--- src/rtl/lsu_rd_pack_if.sv ---
`default_nettype none
// ============================================================================
// Module   : lsu_rd_pack_if
// Brief    : Command, AXI R-channel, RAM row-write and done signals of the
//            LSU read-response packer.
// Revision : 1.0 - initial release
// ============================================================================
interface lsu_rd_pack_if #(
    parameter int ADDR_W = 12,
    parameter int ID_W   = 8
);
    logic              cmd_vld;
    logic              cmd_rdy;
    logic [ID_W-1:0]   cmd_id;
    logic [7:0]        cmd_len;
    logic              cmd_dst;
    logic [ADDR_W-1:0] cmd_addr;

    logic [ID_W-1:0]   axi_lsu_rid;
    logic [63:0]       axi_lsu_rdata;
    logic [1:0]        axi_lsu_rresp;
    logic              axi_lsu_rlast;
    logic              axi_lsu_rvld;
    logic              lsu_axi_rrdy;

    logic              ram_wr_vld;
    logic              ram_wr_rdy;
    logic              ram_wr_sel;
    logic [ADDR_W-1:0] ram_wr_addr;
    logic [127:0]      ram_wr_data;
    logic [1:0]        ram_wr_mask;

    logic              done_vld;
    logic              done_err;

    // master: the packer itself; slave: the LSU / AXI / RAM surroundings
    modport master (
        input  cmd_vld, cmd_id, cmd_len, cmd_dst, cmd_addr,
        input  axi_lsu_rid, axi_lsu_rdata, axi_lsu_rresp, axi_lsu_rlast, axi_lsu_rvld,
        input  ram_wr_rdy,
        output cmd_rdy, lsu_axi_rrdy,
        output ram_wr_vld, ram_wr_sel, ram_wr_addr, ram_wr_data, ram_wr_mask,
        output done_vld, done_err
    );

    modport slave (
        output cmd_vld, cmd_id, cmd_len, cmd_dst, cmd_addr,
        output axi_lsu_rid, axi_lsu_rdata, axi_lsu_rresp, axi_lsu_rlast, axi_lsu_rvld,
        output ram_wr_rdy,
        input  cmd_rdy, lsu_axi_rrdy,
        input  ram_wr_vld, ram_wr_sel, ram_wr_addr, ram_wr_data, ram_wr_mask,
        input  done_vld, done_err
    );
endinterface
`default_nettype wire

--- src/rtl/lsu_rd_pack.sv ---
`default_nettype none
// ============================================================================
// Module   : lsu_rd_pack
// Brief    : Packs 64-bit AXI R beats pairwise into 128-bit IRAM/WRAM rows
//            with auto-incrementing row address; one done/error pulse per burst.
//            Optional stall counter port enabled by LSU_RD_PACK_PERF_EN.
// Revision : 1.0 - initial release
// ============================================================================
module lsu_rd_pack #(
    parameter int ADDR_W = 12,
    parameter int ID_W   = 8
) (
    input  wire              clk,
    input  wire              rst,
    lsu_rd_pack_if.master    bus
`ifdef LSU_RD_PACK_PERF_EN
    ,
    output logic [15:0]      perf_stall_cnt
`endif
);

    typedef enum logic [2:0] {
        S_IDLE = 3'd0,
        S_LO   = 3'd1,
        S_HI   = 3'd2,
        S_WR   = 3'd3,
        S_DONE = 3'd4
    } state_t;

    localparam logic [ADDR_W-1:0] c_addr_one = ADDR_W'(1);

    state_t            r_state;
    logic              r_cmd_rdy;
    logic              r_rrdy;
    logic              r_wr_vld;
    logic              r_done_vld;
    logic              r_done_err;
    logic [ID_W-1:0]   r_id;
    logic [7:0]        r_len;
    logic              r_sel;
    logic [ADDR_W-1:0] r_addr;
    logic [127:0]      r_row;
    logic [1:0]        r_mask;
    logic [8:0]        r_beat_cnt;
    logic              r_err;
    logic              r_fin;

    logic w_cmd_fire;
    logic w_beat_fire;
    logic w_wr_fire;
    logic w_expect_last;
    logic w_final;
    logic w_beat_err;

    assign w_cmd_fire    = bus.cmd_vld & r_cmd_rdy;
    assign w_beat_fire   = bus.axi_lsu_rvld & r_rrdy;
    assign w_wr_fire     = r_wr_vld & bus.ram_wr_rdy;
    assign w_expect_last = (r_beat_cnt == {1'b0, r_len});
    assign w_final       = w_expect_last | bus.axi_lsu_rlast;
    // rlast disagreeing with the beat count in either direction is a protocol error
    assign w_beat_err    = (bus.axi_lsu_rresp != 2'b00)
                         | (bus.axi_lsu_rid != r_id)
                         | (bus.axi_lsu_rlast ^ w_expect_last);

    always_ff @(posedge clk) begin
        if (rst) begin
            r_state    <= S_IDLE;
            r_cmd_rdy  <= 1'b1;
            r_rrdy     <= 1'b0;
            r_wr_vld   <= 1'b0;
            r_done_vld <= 1'b0;
            r_done_err <= 1'b0;
            r_id       <= '0;
            r_len      <= '0;
            r_sel      <= 1'b0;
            r_addr     <= '0;
            r_row      <= '0;
            r_mask     <= 2'b00;
            r_beat_cnt <= '0;
            r_err      <= 1'b0;
            r_fin      <= 1'b0;
        end else begin
            case (r_state)
                S_IDLE: begin
                    if (w_cmd_fire) begin
                        r_id       <= bus.cmd_id;
                        r_len      <= bus.cmd_len;
                        r_sel      <= bus.cmd_dst;
                        r_addr     <= bus.cmd_addr;
                        r_beat_cnt <= '0;
                        r_err      <= 1'b0;
                        r_fin      <= 1'b0;
                        r_cmd_rdy  <= 1'b0;
                        r_rrdy     <= 1'b1;
                        r_state    <= S_LO;
                    end
                end
                S_LO: begin
                    if (w_beat_fire) begin
                        // upper half cleared so an odd final row carries zeros
                        r_row      <= {64'd0, bus.axi_lsu_rdata};
                        r_beat_cnt <= r_beat_cnt + 9'd1;
                        r_err      <= r_err | w_beat_err;
                        if (w_final) begin
                            r_mask   <= 2'b01;
                            r_fin    <= 1'b1;
                            r_rrdy   <= 1'b0;
                            r_wr_vld <= 1'b1;
                            r_state  <= S_WR;
                        end else begin
                            r_state  <= S_HI;
                        end
                    end
                end
                S_HI: begin
                    if (w_beat_fire) begin
                        r_row[127:64] <= bus.axi_lsu_rdata;
                        r_beat_cnt    <= r_beat_cnt + 9'd1;
                        r_err         <= r_err | w_beat_err;
                        r_mask        <= 2'b11;
                        r_fin         <= w_final;
                        r_rrdy        <= 1'b0;
                        r_wr_vld      <= 1'b1;
                        r_state       <= S_WR;
                    end
                end
                S_WR: begin
                    if (w_wr_fire) begin
                        r_addr   <= r_addr + c_addr_one;
                        r_wr_vld <= 1'b0;
                        if (r_fin) begin
                            r_done_vld <= 1'b1;
                            r_done_err <= r_err;
                            r_state    <= S_DONE;
                        end else begin
                            r_rrdy     <= 1'b1;
                            r_state    <= S_LO;
                        end
                    end
                end
                S_DONE: begin
                    r_done_vld <= 1'b0;
                    r_done_err <= 1'b0;
                    r_cmd_rdy  <= 1'b1;
                    r_state    <= S_IDLE;
                end
                default: begin
                    r_state <= S_IDLE;
                end
            endcase
        end
    end

`ifdef LSU_RD_PACK_PERF_EN
    localparam logic [15:0] c_stall_max = 16'hFFFF;

    logic [15:0] r_stall_cnt;

    always_ff @(posedge clk) begin
        if (rst || w_cmd_fire) begin
            r_stall_cnt <= '0;
        end else if (r_state == S_WR && !bus.ram_wr_rdy && r_stall_cnt != c_stall_max) begin
            r_stall_cnt <= r_stall_cnt + 16'd1;
        end
    end

    assign perf_stall_cnt = r_stall_cnt;
`endif

    assign bus.cmd_rdy      = r_cmd_rdy;
    assign bus.lsu_axi_rrdy = r_rrdy;
    assign bus.ram_wr_vld   = r_wr_vld;
    assign bus.ram_wr_sel   = r_sel;
    assign bus.ram_wr_addr  = r_addr;
    assign bus.ram_wr_data  = r_row;
    assign bus.ram_wr_mask  = r_mask;
    assign bus.done_vld     = r_done_vld;
    assign bus.done_err     = r_done_err;

endmodule
`default_nettype wire

--- src/flat_wrapper.sv ---
// flat-port wrapper written by rule: the top's interface ports become plain ports
module lsu_rd_pack_flat 
#(
    parameter int ADDR_W = 12,
    parameter int ID_W   = 8
)
  (clk, rst, bus_cmd_vld, bus_cmd_id, bus_cmd_len, bus_cmd_dst, bus_cmd_addr, bus_axi_lsu_rid, bus_axi_lsu_rdata, bus_axi_lsu_rresp, bus_axi_lsu_rlast, bus_axi_lsu_rvld, bus_ram_wr_rdy, bus_cmd_rdy, bus_lsu_axi_rrdy, bus_ram_wr_vld, bus_ram_wr_sel, bus_ram_wr_addr, bus_ram_wr_data, bus_ram_wr_mask, bus_done_vld, bus_done_err);
  lsu_rd_pack_if #(.ADDR_W(ADDR_W), .ID_W(ID_W)) bus_i ();
  input  wire clk;
  input  wire rst;
  input wire logic [$bits(bus_i.cmd_vld)-1:0] bus_cmd_vld;
  input wire logic [$bits(bus_i.cmd_id)-1:0] bus_cmd_id;
  input wire logic [$bits(bus_i.cmd_len)-1:0] bus_cmd_len;
  input wire logic [$bits(bus_i.cmd_dst)-1:0] bus_cmd_dst;
  input wire logic [$bits(bus_i.cmd_addr)-1:0] bus_cmd_addr;
  input wire logic [$bits(bus_i.axi_lsu_rid)-1:0] bus_axi_lsu_rid;
  input wire logic [$bits(bus_i.axi_lsu_rdata)-1:0] bus_axi_lsu_rdata;
  input wire logic [$bits(bus_i.axi_lsu_rresp)-1:0] bus_axi_lsu_rresp;
  input wire logic [$bits(bus_i.axi_lsu_rlast)-1:0] bus_axi_lsu_rlast;
  input wire logic [$bits(bus_i.axi_lsu_rvld)-1:0] bus_axi_lsu_rvld;
  input wire logic [$bits(bus_i.ram_wr_rdy)-1:0] bus_ram_wr_rdy;
  output wire logic [$bits(bus_i.cmd_rdy)-1:0] bus_cmd_rdy;
  output wire logic [$bits(bus_i.lsu_axi_rrdy)-1:0] bus_lsu_axi_rrdy;
  output wire logic [$bits(bus_i.ram_wr_vld)-1:0] bus_ram_wr_vld;
  output wire logic [$bits(bus_i.ram_wr_sel)-1:0] bus_ram_wr_sel;
  output wire logic [$bits(bus_i.ram_wr_addr)-1:0] bus_ram_wr_addr;
  output wire logic [$bits(bus_i.ram_wr_data)-1:0] bus_ram_wr_data;
  output wire logic [$bits(bus_i.ram_wr_mask)-1:0] bus_ram_wr_mask;
  output wire logic [$bits(bus_i.done_vld)-1:0] bus_done_vld;
  output wire logic [$bits(bus_i.done_err)-1:0] bus_done_err;
  assign bus_i.cmd_vld = bus_cmd_vld;
  assign bus_i.cmd_id = bus_cmd_id;
  assign bus_i.cmd_len = bus_cmd_len;
  assign bus_i.cmd_dst = bus_cmd_dst;
  assign bus_i.cmd_addr = bus_cmd_addr;
  assign bus_i.axi_lsu_rid = bus_axi_lsu_rid;
  assign bus_i.axi_lsu_rdata = bus_axi_lsu_rdata;
  assign bus_i.axi_lsu_rresp = bus_axi_lsu_rresp;
  assign bus_i.axi_lsu_rlast = bus_axi_lsu_rlast;
  assign bus_i.axi_lsu_rvld = bus_axi_lsu_rvld;
  assign bus_i.ram_wr_rdy = bus_ram_wr_rdy;
  assign bus_cmd_rdy = bus_i.cmd_rdy;
  assign bus_lsu_axi_rrdy = bus_i.lsu_axi_rrdy;
  assign bus_ram_wr_vld = bus_i.ram_wr_vld;
  assign bus_ram_wr_sel = bus_i.ram_wr_sel;
  assign bus_ram_wr_addr = bus_i.ram_wr_addr;
  assign bus_ram_wr_data = bus_i.ram_wr_data;
  assign bus_ram_wr_mask = bus_i.ram_wr_mask;
  assign bus_done_vld = bus_i.done_vld;
  assign bus_done_err = bus_i.done_err;
  lsu_rd_pack #(.ADDR_W(ADDR_W), .ID_W(ID_W)) u_core (.clk(clk), .rst(rst), .bus(bus_i));
endmodule
--- config.mk ---
export PLATFORM = asap7
export DESIGN_NAME = lsu_rd_pack_flat
export DESIGN_NICKNAME = d
export VERILOG_FILES = /design/src/rtl/lsu_rd_pack_if.sv /design/src/rtl/lsu_rd_pack.sv /design/src/flat_wrapper.sv
export SDC_FILE = /design/constraint.sdc
export NUM_CORES = 1
export LEC_CHECK = 0
export ABC_AREA = 0
export BUFFER_PORTS_ARGS = -buffer_cell BUFx4_ASAP7_75t_R
export CAP_MARGIN = 30
export CELL_PAD_IN_SITES_DETAIL_PLACEMENT = 1
export CELL_PAD_IN_SITES_GLOBAL_PLACEMENT = 1
export CORE_MARGIN = 1
export CORE_UTILIZATION = 35
export CORNER = TC
export CTS_BUF_LIST = BUFx8_ASAP7_75t_R
export CTS_CLUSTER_DIAMETER = 20
export DETAILED_ROUTE_END_ITERATION = 10
export PLACE_DENSITY_LB_ADDON = 0.1
export REMOVE_ABC_BUFFERS = 1
export SETUP_SLACK_MARGIN = 20.0
export SYNTH_ARGS = -nofsm -noshare
export SYNTH_HDL_FRONTEND = slang
export SYNTH_SLANG_ARGS = --single-unit
--- constraint.sdc ---
# times in ps, capacitances in fF
create_clock -name clk -period 360 [get_ports clk]
set_clock_uncertainty 10 [all_clocks]
set_input_delay 36 -clock clk [delete_from_list [all_inputs] [get_ports clk]]
set_output_delay 36 -clock clk [all_outputs]
set_load 2 [all_outputs]
==> results by group, run 1 <==
Critical path
  – Cell depth of the worst flop-to-flop path: 7
  – Reg2reg start: u_core.r_state[0]
  – Worst EP arrival: between 300 and 400 ps
  – Startpoint Class: flop
  – Critical Path RT: ~410 ps
  – R2r setup slk: between 30 and 40 ps
  – CP Capture Type: flop
  – CP Class: flop to flop
  – Crit path max fanout: 64
  – Terminus of the critical flop-to-flop path: u_core.bus.ram_wr_data[58]

Synthesis
  – Synth top cells by count: DFFHQNx1 (178), INVx1 (167), OA211x2 (91)
  – Synthesized area: about 110 um^2
  – #FFs+latches synth: between 150 and 200
  – Top cells by area, synth: DFFHQNx1 (45%), OA211x2 (9.3%), AO22x1 (7.5%), INVx1 (6.4%), AND2x2 (5.3%)
  – Synth unique cells: 32
  – Top-count cell post-synth: DFFHQNx1
  – Syn_area_per_cell: between 0.1 and 0.15 um^2
  – Synth warn: 1
  – Top_reg_cell synth: DFFHQNx1
  – Area leader, netlist: DFFHQNx1
  – Asr flop ratio synth: 0
  – Yosys top cell area share: 0.4524
  – Sequential-to-total area share from yosys stat: 0.4524
  – Syn Inst Count: a little under 900

Global route
  – Grt M4 use: 0.03998
  – Largest net degree at the start of global routing: between 60 and 70
  – First-pass GRT wire length: around 4500 um
  – Layer with the highest usage: M2
  – Vias in the first global route: 8641
  – M2 Track Usage GR: 0.1955
  – GR Overflow Total: 0
  – All-Layer GR Usage: 0.08758
  – Routing usage on M3: 0.1671

Route
  – Post-DRT Antenna Nets: 0
  – Initial DRC Count: around 110
  – Router iterations before antenna repair: 4
  – DRT Wirelength: ~2900 um
  – Via count: roughly 9000
  – Routed len/inst: 2.168 um
  – DRC violations left: 0
  – Mean number of vias per cell: around 6.5

Timing
  – Setup Viol. Count Final: 0
  – Fin. max-slew vios: 0
  – Period minus WS final: 328.6 ps
  – Slew headroom: 0.6546
  – FMAX: between 3000 and 4000 MHz
  – RSZ-0062 raised after global routing: no
  – Final Hold Vio Count: 0
  – Slew @ Worst Pin: about 110 ps
  – Hold_ws: roughly 6.3 ps
  – Tcrit/Tclk final: 0.9128

Die
  – Io pins: 257
  – Die width: ~20 um
  – Starting Density: 0.3570
  – Core area: ~320 um^2
  – Die outline height: 20.11 um
  – Die area: roughly 400 um^2
  – Row cnt: 66

Job
  – Max cap viols: 0

Layout
  – Area of the multi-input gates: 50.52 um^2
  – Ant. Diodes: 0
  – Non-Filler Instances: roughly 1300
  – Area Growth Syn to Fin: 33.66%
  – Final #Nets: approximately 1300
  – Register area: roughly 52 um^2
  – Filler cells: between 2000 and 2500
  – Share of cells above drive strength 1: 0.5434
  – Final Cell Area: roughly 150 um^2

Placement
  – RD Place Congestion: between 0.5 and 0.6
  – Post-DP HPWL: approximately 2000 um
  – # port buffers: ~260
  – Placed Instance Area: 142.0 um^2
  – Placed cells: approximately 1200

Clock tree
  – H-tree Lvls: 4
  – Clk Latency, worst-skew pair: 67 ps
  – Cts bufs inserted: 17
  – CTS tree: built
  – Clock-pin slew on the worst setup and hold paths: slightly above 20 ps
  – Clock sinks: between 150 and 200
  – CTS root buf: BUFx8
  – Clock tree buffer depth: 2

Power
  – Max IR drop VDD: between 3 and 4 mV
  – Overall power: ~1.8 mW
  – PD cells: about 12000 nW/um^2
  – Leakage: between 150 and 200 nW

Hold path
  – Worst min-delay path category: input port to flop
  – Worst Hold Depth: 4
  – Hold endpoint: u_core.bus.ram_wr_addr[3]
  – Hold_sp: bus_cmd_addr[3]

Status
  – Status: finished, final reports clean
-- placed cells by master (no fill, tap or decap), drive strengths merged --
cell / n
AND5: 1
AOI221: 1
OR3: 20
OA211: 91
AOI21: 13
INV: 177
NAND2: 34
AND3: 4
OR4: 11
AO222: 1
AO22: 66
OAI21: 10
CKINVDC: 3
OR2: 69
OR5: 3
AOI211: 3
AND2: 69
AO21: 30
BUF: 378
AO32: 3
XOR2: 1
DFFHQN: 178
OA21: 13
AND4: 4
XNOR2: 17
NOR2: 9
AO31: 2
-- repair_timing --
item / 4_1_cts / 5_1_grt
setup buffers: 0 / 2
hold endpoints to repair: 81 / 0
hold buffers: 81 / 0
endpoints found under the setup margin: 0 / 54
resized for setup: 0 / 2
-- sequential cells by signal, indices dropped and copies added, names as in the netlist, 2 cells and up --
| register | count |
|---|---|
| u_core.bus.ram_wr_addr | 12 |
| u_core.r_len | 8 |
| u_core.r_id | 8 |
| u_core.r_beat_cnt | 9 |
| u_core.r_state | 3 |
| u_core.bus.ram_wr_data | 128 |
| u_core.bus.ram_wr_mask | 2 |
-- cells by family after synthesis --
group / share of synthesized area
AND/OR/NAND/NOR: 0.1743
flip-flops: 0.4524
buffers and inverters: 0.1074
XOR/XNOR: 0.02516
AO/OA/AOI/OAI: 0.2408
-- stage by stage --
step	setup TNS, ps	setup slack [ps]	util
final	0	31.38	0.4772
after global routing	0	27.81	0.4772
after CTS	0	21.46	0.4763
after detailed placement	0	27.07	0.4418
after global placement	0	30.12	0.4418
after floorplan	-24339	-251.2	-
-- per-layer routing --
metal,wire length [um],share of wire
M2,1209,0.42
M3,1324,0.45
M4,247,0.085
M5,130,0.045
M6,0,0
M7,0,0
-- cell type report --
class                   count  share of cell area
clock inverters            13             0.01207
repair buffers            359              0.2254
flip-flops and latches    178              0.3385
well taps                 132             0.02510
inverters                 167             0.04782
multi-input cells         475              0.3294
clock buffers              19             0.02168
-- where the power goes --
part           switching (mW)  total [mW]  internal, mW
Clock                   0.234       0.432         0.198
Combinational           0.305       0.648         0.343
Sequential             0.0407       0.751         0.710
Total                   0.580        1.83          1.25
-- worst max path at each step --
stage / startpoint / cells after the start / to / slack (ps)
floorplan: u_core.r_state[0] / 5 / u_core.r_beat_cnt[5] / -251
global placement: u_core.r_state[0] / 7 / u_core.bus.ram_wr_data[57] / 30
detailed placement: u_core.r_state[0] / 7 / u_core.bus.ram_wr_data[21] / 27
CTS: u_core.r_state[0] / 7 / u_core.bus.ram_wr_data[38] / 21
global route: u_core.r_state[0] / 7 / u_core.bus.ram_wr_data[21] / 28
finish: u_core.r_state[0] / 7 / u_core.bus.ram_wr_data[58] / 31
-- worst max-delay path, cell delays in order (launching register included) --
cell and delay [ps]:
DFFHQNx2 68, BUFx3 28, XNOR2x2 29, AO21x1 25, NAND2x1 15, OR4x1 40, BUFx8 44, OA211x2 49
No activity file was read; power rests on OpenSTA's default activity.
==> run 2, diff against run 1 <==
==> constraint.sdc (replaced) <==
# times in ps, capacitances in fF
create_clock -name clk -period 321 [get_ports clk]
set_clock_uncertainty 10 [all_clocks]
set_input_delay 32.1 -clock clk [delete_from_list [all_inputs] [get_ports clk]]
set_output_delay 32.1 -clock clk [all_outputs]
set_load 2 [all_outputs]
==> results by group, run 2 (synthesis results as in run 1) <==
Status
  – Status: finished, final reports clean

Placement
  – RD Place Congestion: 0.5435 (unchanged)
  – # port buffers: 256 (unchanged)
  – Placed Instance Area: 142.4 um^2 (+0.31%)
  – Post-DP HPWL: 2013 um (+1.1%)
  – Pre-CTS setup slack: 8.426 ps (-18.64 ps)
  – Placed cells: 1233 (+0.41%)

Route
  – DRT Wirelength: 2990 um (+2.7%)
  – DRC violations left: 0 (unchanged)
  – Initial DRC Count: 144 (+29%)
  – Via count: 8823 (+0.66%)
  – M4 routed WL: 222 um (-10%)
  – Top routing layer in use: M5
  – Router iterations before antenna repair: 4 (unchanged)
  – M3 WL: 1335 um (+0.83%)
  – Wire length on M2: 1282 um (+6.0%)
  – Mean number of vias per cell: 6.502 (-0.38%)
  – Post-DRT Antenna Nets: 0 (unchanged)
  – Routed len/inst: 2.203 um (+1.6%)

Critical path
  – Worst path top cell family by delay: flip-flops
  – CP Capture Type: flop
  – Slowest stage delay, CP: 80 ps (+12 ps)
  – CP Cell Sequence: XNOR2x2 -> AO21x2 -> NAND2x1 -> OR4x2 -> BUFx12f -> OA211x2
  – Startpoint Class: flop
  – CP Class: flop to flop
  – Slowest cell on the critical path: DFFHQNx2
  – Crit path max fanout: 19 (-70%)
  – CP Buf/Inv Count: 1 (-1)
  – Cell depth of the worst setup path: 6 (-1)
  – Worst EP arrival: 358 ps (-21 ps)
  – Cell depth of the worst flop-to-flop path: 6 (-1)
  – Critical Path RT: 370 ps (-40 ps)

Timing
  – Tcrit/Tclk final: 0.9643 (+0.05144)
  – Final Hold Vio Count: 0 (unchanged)
  – Worst setup margin: 11.47 ps (-19.91 ps)
  – Period minus WS final: 309.5 ps (-19.09 ps)
  – Setup Viol. Count Final: 0 (unchanged)
  – Slew @ Worst Pin: 111.1 ps (+0.5759 ps)
  – Post-route setup TNS: 0 ps (unchanged)
  – Hold_ws: 2.388 ps (-3.907 ps)
  – Slew headroom: 0.6528 (-0.001799)
  – FMAX: 3231 MHz (+6.2%)
  – RSZ-0062 raised after global routing: yes
  – Fin. max-slew vios: 0 (unchanged)

Hold path
  – Worst min-delay path category: input port to flop
  – Worst Hold Depth: 3 (-1)

Die
  – Core area: 321.4 um^2 (unchanged)
  – Io pins: 257 (unchanged)
  – Die area: 404.3 um^2 (unchanged)
  – Starting Density: 0.3570 (unchanged)
  – Die outline height: 20.11 um (unchanged)
  – Die width: 20.11 um (unchanged)
  – Row cnt: 66 (unchanged)

Global route
  – First-pass GRT wire length: 4546 um (+0.89%)
  – GR Overflow Total: 0 (unchanged)
  – All-Layer GR Usage: 0.08903 (+0.001445)
  – Vias in the first global route: 8695 (+0.62%)
  – Largest net degree at the start of global routing: 61 (-7.6%)

Power
  – Comb pwr share: 0.372 (+0.018)
  – Clock Power Share: 0.223 (-0.013)
  – Switching pwr: 652.2 uW (+12%)
  – Leakage: 168.2 nW (+2.7%)
  – Switching power share of the total: 0.3126 (-0.004126)
  – Int Power: 1.434 mW (+15%)
  – Overall power: 2.087 mW (+14%)
  – PD cells: 13460 nW/um^2 (+13%)
  – Max IR drop VDD: 4.057 mV (+34%)
  – Flop pwr share: 0.405 (-0.005)

Clock tree
  – H-tree Lvls: 4 (unchanged)
  – CTS tree: built
  – Clk Latency, worst-skew pair: 68 ps (+2 ps)
  – Clock sinks: 178 (unchanged)
  – Clock-pin slew on the worst setup and hold paths: 21 ps (about the same)
  – CTS root buf: BUFx8
  – Cts bufs inserted: 17 (unchanged)
  – Clock tree buffer depth: 2 (unchanged)

Layout
  – Final #Nets: 1322 (+1.1%)
  – Final Cell Area: 155.0 um^2 (+1.1%)
  – Non-Filler Instances: 1357 (+1.0%)
  – Final core utilization: 0.4823 (+0.005126)
  – Max reg flops: 128 (unchanged)
  – Area Growth Syn to Fin: 35.10%
  – Commonest non-fill, non-tap cells in the layout: BUFx4 (257), DFFHQNx1 (176), INVx1 (165), OA211x2 (91), BUFx2 (81)
  – Commonest non-fill, non-tap cell in the layout: BUFx4
  – Ant. Diodes: 0 (unchanged)
  – Share of cells above drive strength 1: 0.5543 (+0.01093)

Job
  – Max cap viols: 0 (unchanged)
==> run 2: cell type report <==
type / count / area [um^2]
inverters: 167 / 7.363
well taps: 132 / 3.849
clock inverters: 12 / 1.414
multi-input cells: 475 / 50.80
repair buffers: 374 / 36.33
fillers: 2151 / 166.4
flip-flops and latches: 178 / 51.93
clock buffers: 19 / 3.324
==> run 2: per-layer routing <==
metal | vias up | global-route usage
M7 | - | 0
M6 | 0 | 0
M5 | 0 | 0.03420
M4 | 157 | 0.03308
M3 | 409 | 0.1672
M2 | 4696 | 0.2026
M1 | 3561 | -
==> run 2: power groups by stage <==
stage | sequential, mW | clock [mW] | combinational [mW]
floorplan | 0.870 | 0 | 0.488
global placement | 0.872 | 0 | 0.714
detailed placement | 0.872 | 0 | 0.716
CTS | 0.847 | 0.473 | 0.762
global route | 0.850 | 0.493 | 0.817
finish | 0.846 | 0.464 | 0.776
==> run 2: path summary, 6_finish.rpt <==
| check | startpoint | endpoint | slack [ps] |
|---|---|---|---|
| min reg2reg | u_core.bus.ram_wr_mask[0] | u_core.bus.ram_wr_mask[0] | 45 |
| min | rst | u_core.r_state[1] | 2 |
| max | u_core.r_state[1] | u_core.bus.ram_wr_data[36] | 11 |
| max reg2reg | u_core.r_state[1] | u_core.bus.ram_wr_data[36] | 11 |
==> run 2: what timing repair did <==
item,CTS,global route
gates cloned,2,2
setup endpoints to repair,126,109
hold buffers,81,0
setup buffers,5,3
gates resized for setup,13,12
pin swaps,2,3
hold endpoints to repair,133,0
==> run 2: worst register-to-register path: cells and delay by family, from the launching register on <==
family                 cells  stage delay (ps)
flip-flops                 1               80
AND/OR/NAND/NOR            2               73
AO/OA/AOI/OAI              2               69
XOR/XNOR                   1               38
buffers and inverters      1               30
==> run 3, diff against run 2 <==
--- a/config.mk
+++ b/config.mk
@@ -8,8 +8,6 @@
 export ABC_AREA = 0
 export BUFFER_PORTS_ARGS = -buffer_cell BUFx4_ASAP7_75t_R
 export CAP_MARGIN = 30
-export CELL_PAD_IN_SITES_DETAIL_PLACEMENT = 1
-export CELL_PAD_IN_SITES_GLOBAL_PLACEMENT = 1
 export CORE_MARGIN = 1
 export CORE_UTILIZATION = 35
 export CORNER = TC
==> results by group, run 3 (synthesis results as in run 1) <==
Global route
  – All-Layer GR Usage: 0.08324 (-0.005793)
  – Vias in the first global route: 8349 (-4.0%)
  – GR Overflow Total: 0 (unchanged)
  – First-pass GRT wire length: 4278 um (-5.9%)
  – Largest net degree at the start of global routing: 73 (+20%)

Clock tree
  – Clock-pin slew on the worst setup and hold paths: 20 ps (-2 ps)
  – Clk Latency, worst-skew pair: 66 ps (-3 ps)
  – CTS root buf: BUFx8
  – Clock sinks: 178 (unchanged)
  – H-tree Lvls: 4 (unchanged)
  – Clock tree buffer depth: 2 (unchanged)
  – CTS tree: built
  – Cts bufs inserted: 17 (unchanged)

Job
  – Max cap viols: 0 (unchanged)

Die
  – Die area: 404.3 um^2 (unchanged)
  – Starting Density: 0.3570 (unchanged)
  – Row cnt: 66 (unchanged)
  – Die width: 20.11 um (unchanged)
  – Die outline height: 20.11 um (unchanged)
  – Core area: 321.4 um^2 (unchanged)
  – Io pins: 257 (unchanged)

Power
  – Max IR drop VDD: 3.615 mV (-11%)
  – Leakage: 168.8 nW (+0.37%)
  – PD cells: 13490 nW/um^2 (+0.25%)
  – Overall power: 2.085 mW (about the same)

Route
  – DRC violations left: 0 (unchanged)
  – Mean number of vias per cell: 6.410 (-1.4%)
  – Routed len/inst: 2.068 um (-6.1%)
  – M4 routed WL: 220 um (-0.90%)
  – Wire length on M2: 1170 um (-8.7%)
  – Via count: 8660 (-1.8%)
  – DRT Wirelength: 2794 um (-6.6%)
  – Initial DRC Count: 138 (-4.2%)
  – M3 WL: 1274 um (-4.6%)
  – Router iterations before antenna repair: 4 (unchanged)
  – Post-DRT Antenna Nets: 0 (unchanged)

Critical path
  – Worst EP arrival: 358 ps (about the same)
  – Slowest stage delay, CP: 69 ps (-11 ps)
  – Crit path max fanout: 9 (-10)
  – CP Class: flop to flop
  – Startpoint Class: flop
  – CP Capture Type: flop
  – Critical Path Most Common Cell: BUFx6f
  – Slowest cell on the critical path: DFFHQNx2
  – CP Cell Sequence: BUFx6f -> XNOR2x2 -> AO21x1 -> NAND2x1 -> OR4x2 -> BUFx6f -> BUFx12f -> OA211x2
  – Critical Path RT: 370 ps (about the same)

Timing
  – Setup Viol. Count Final: 0 (unchanged)
  – FMAX: 3240 MHz (+0.28%)
  – Hold_ws: 4.119 ps (+1.731 ps)
  – Period minus WS final: 308.7 ps (-0.8500 ps)
  – RSZ-0062 raised after global routing: yes
  – Slew headroom: 0.6399 (-0.01285)
  – Worst setup margin: 12.32 ps (+0.8500 ps)
  – Tcrit/Tclk final: 0.9616 (-0.002648)
  – Slew @ Worst Pin: 115.2 ps (+4.113 ps)
  – Final Hold Vio Count: 0 (unchanged)
  – Fin. max-slew vios: 0 (unchanged)

Layout
  – Commonest non-fill, non-tap cell in the layout: BUFx4
  – Final Cell Area: 154.5 um^2 (-0.34%)
  – Commonest non-fill, non-tap cells in the layout: BUFx4 (256), DFFHQNx1 (176), INVx1 (167), OA211x2 (91), BUFx2 (82)
  – Filler cells: 1664 (-23%)
  – Final #Nets: 1315 (-0.53%)
  – Area Growth Syn to Fin: 34.64%
  – Non-Filler Instances: 1351 (-0.44%)
  – Max reg flops: 128 (unchanged)
  – Share of cells above drive strength 1: 0.5488 (-0.005475)
  – Ant. Diodes: 0 (unchanged)

Status
  – Status: finished, final reports clean

Placement
  – RD Place Congestion: 0.5510 (+1.4%)
  – # port buffers: 256 (unchanged)
  – Pre-CTS setup slack: -2.448 ps (-10.87 ps)
  – Placed Instance Area: 142.6 um^2 (about the same)
  – Post-DP HPWL: 1889 um (-6.2%)
  – Placed cells: 1231 (-0.16%)

Hold path
  – Worst min-delay path category: input port to flop
==> run 3: where the power goes <==
| part | total (mW) | switching (mW) | internal, mW |
|---|---|---|---|
| Sequential | 0.843 | 0.0458 | 0.798 |
| Combinational | 0.775 | 0.351 | 0.424 |
| Clock | 0.467 | 0.249 | 0.218 |
| Total | 2.08 | 0.645 | 1.44 |
==> run 3: layer usage <==
metal | vias up | track usage | share of wire
M4 | 159 | 0.03749 | 0.079
M2 | 4504 | 0.1853 | 0.42
M7 | - | 0 | 0
M3 | 449 | 0.1584 | 0.46
M6 | 0 | 0 | 0
M1 | 3548 | - | -
M5 | 0 | 0.02700 | 0.046
==> run 3: cell type report <==
type	count	area, um^2	area share
Sequential cell	178	51.93	0.3362
Multi-Input combinational cell	475	50.61	0.3276
Timing Repair Buffer	367	36.36	0.2354
Inverter	167	7.348	0.04757
Tap cell	132	3.849	0.02492
Clock buffer	19	3.324	0.02152
Clock inverter	13	1.064	0.006889
==> run 3: final timing paths <==
path	startpoint	end	slack (ps)	cells past startpoint
worst max-delay path	u_core.r_state[0]	u_core.bus.ram_wr_data[56]	12	8
worst min-delay path	bus_cmd_addr[4]	u_core.bus.ram_wr_addr[4]	4	4
worst max register to register	u_core.r_state[0]	u_core.bus.ram_wr_data[56]	12	8
worst min register to register	u_core.bus.ram_wr_mask[0]	u_core.bus.ram_wr_mask[0]	45	1
==> run 3: metrics by stage <==
stage	setup TNS, ps	util
3_5_place_dp	-52.57	0.4436
4_1_cts	0	0.4768
6_report	0	0.4807
3_3_place_gp	0	0.4436
2_1_floorplan	-30794	-
5_1_grt	0	0.4807
==> run 3: critical path, delay by kind of cell, from the launching register on <==
family / cells / cell delay, ps
AND/OR/NAND/NOR: 2 / 69
flip-flops: 1 / 69
buffers and inverters: 3 / 71
AO/OA/AOI/OAI: 2 / 51
XOR/XNOR: 1 / 29
==> run 3: what timing repair did <==
| action | in CTS | in global routing |
|---|---|---|
| endpoints found under the setup margin | 144 | 113 |
| pin swaps | 0 | 4 |
| setup buffers | 3 | 1 |
| hold endpoints to repair | 129 | 1 |
| hold buffers | 81 | 1 |
| gates cloned | 0 | 2 |
| gates resized for setup | 5 | 21 |
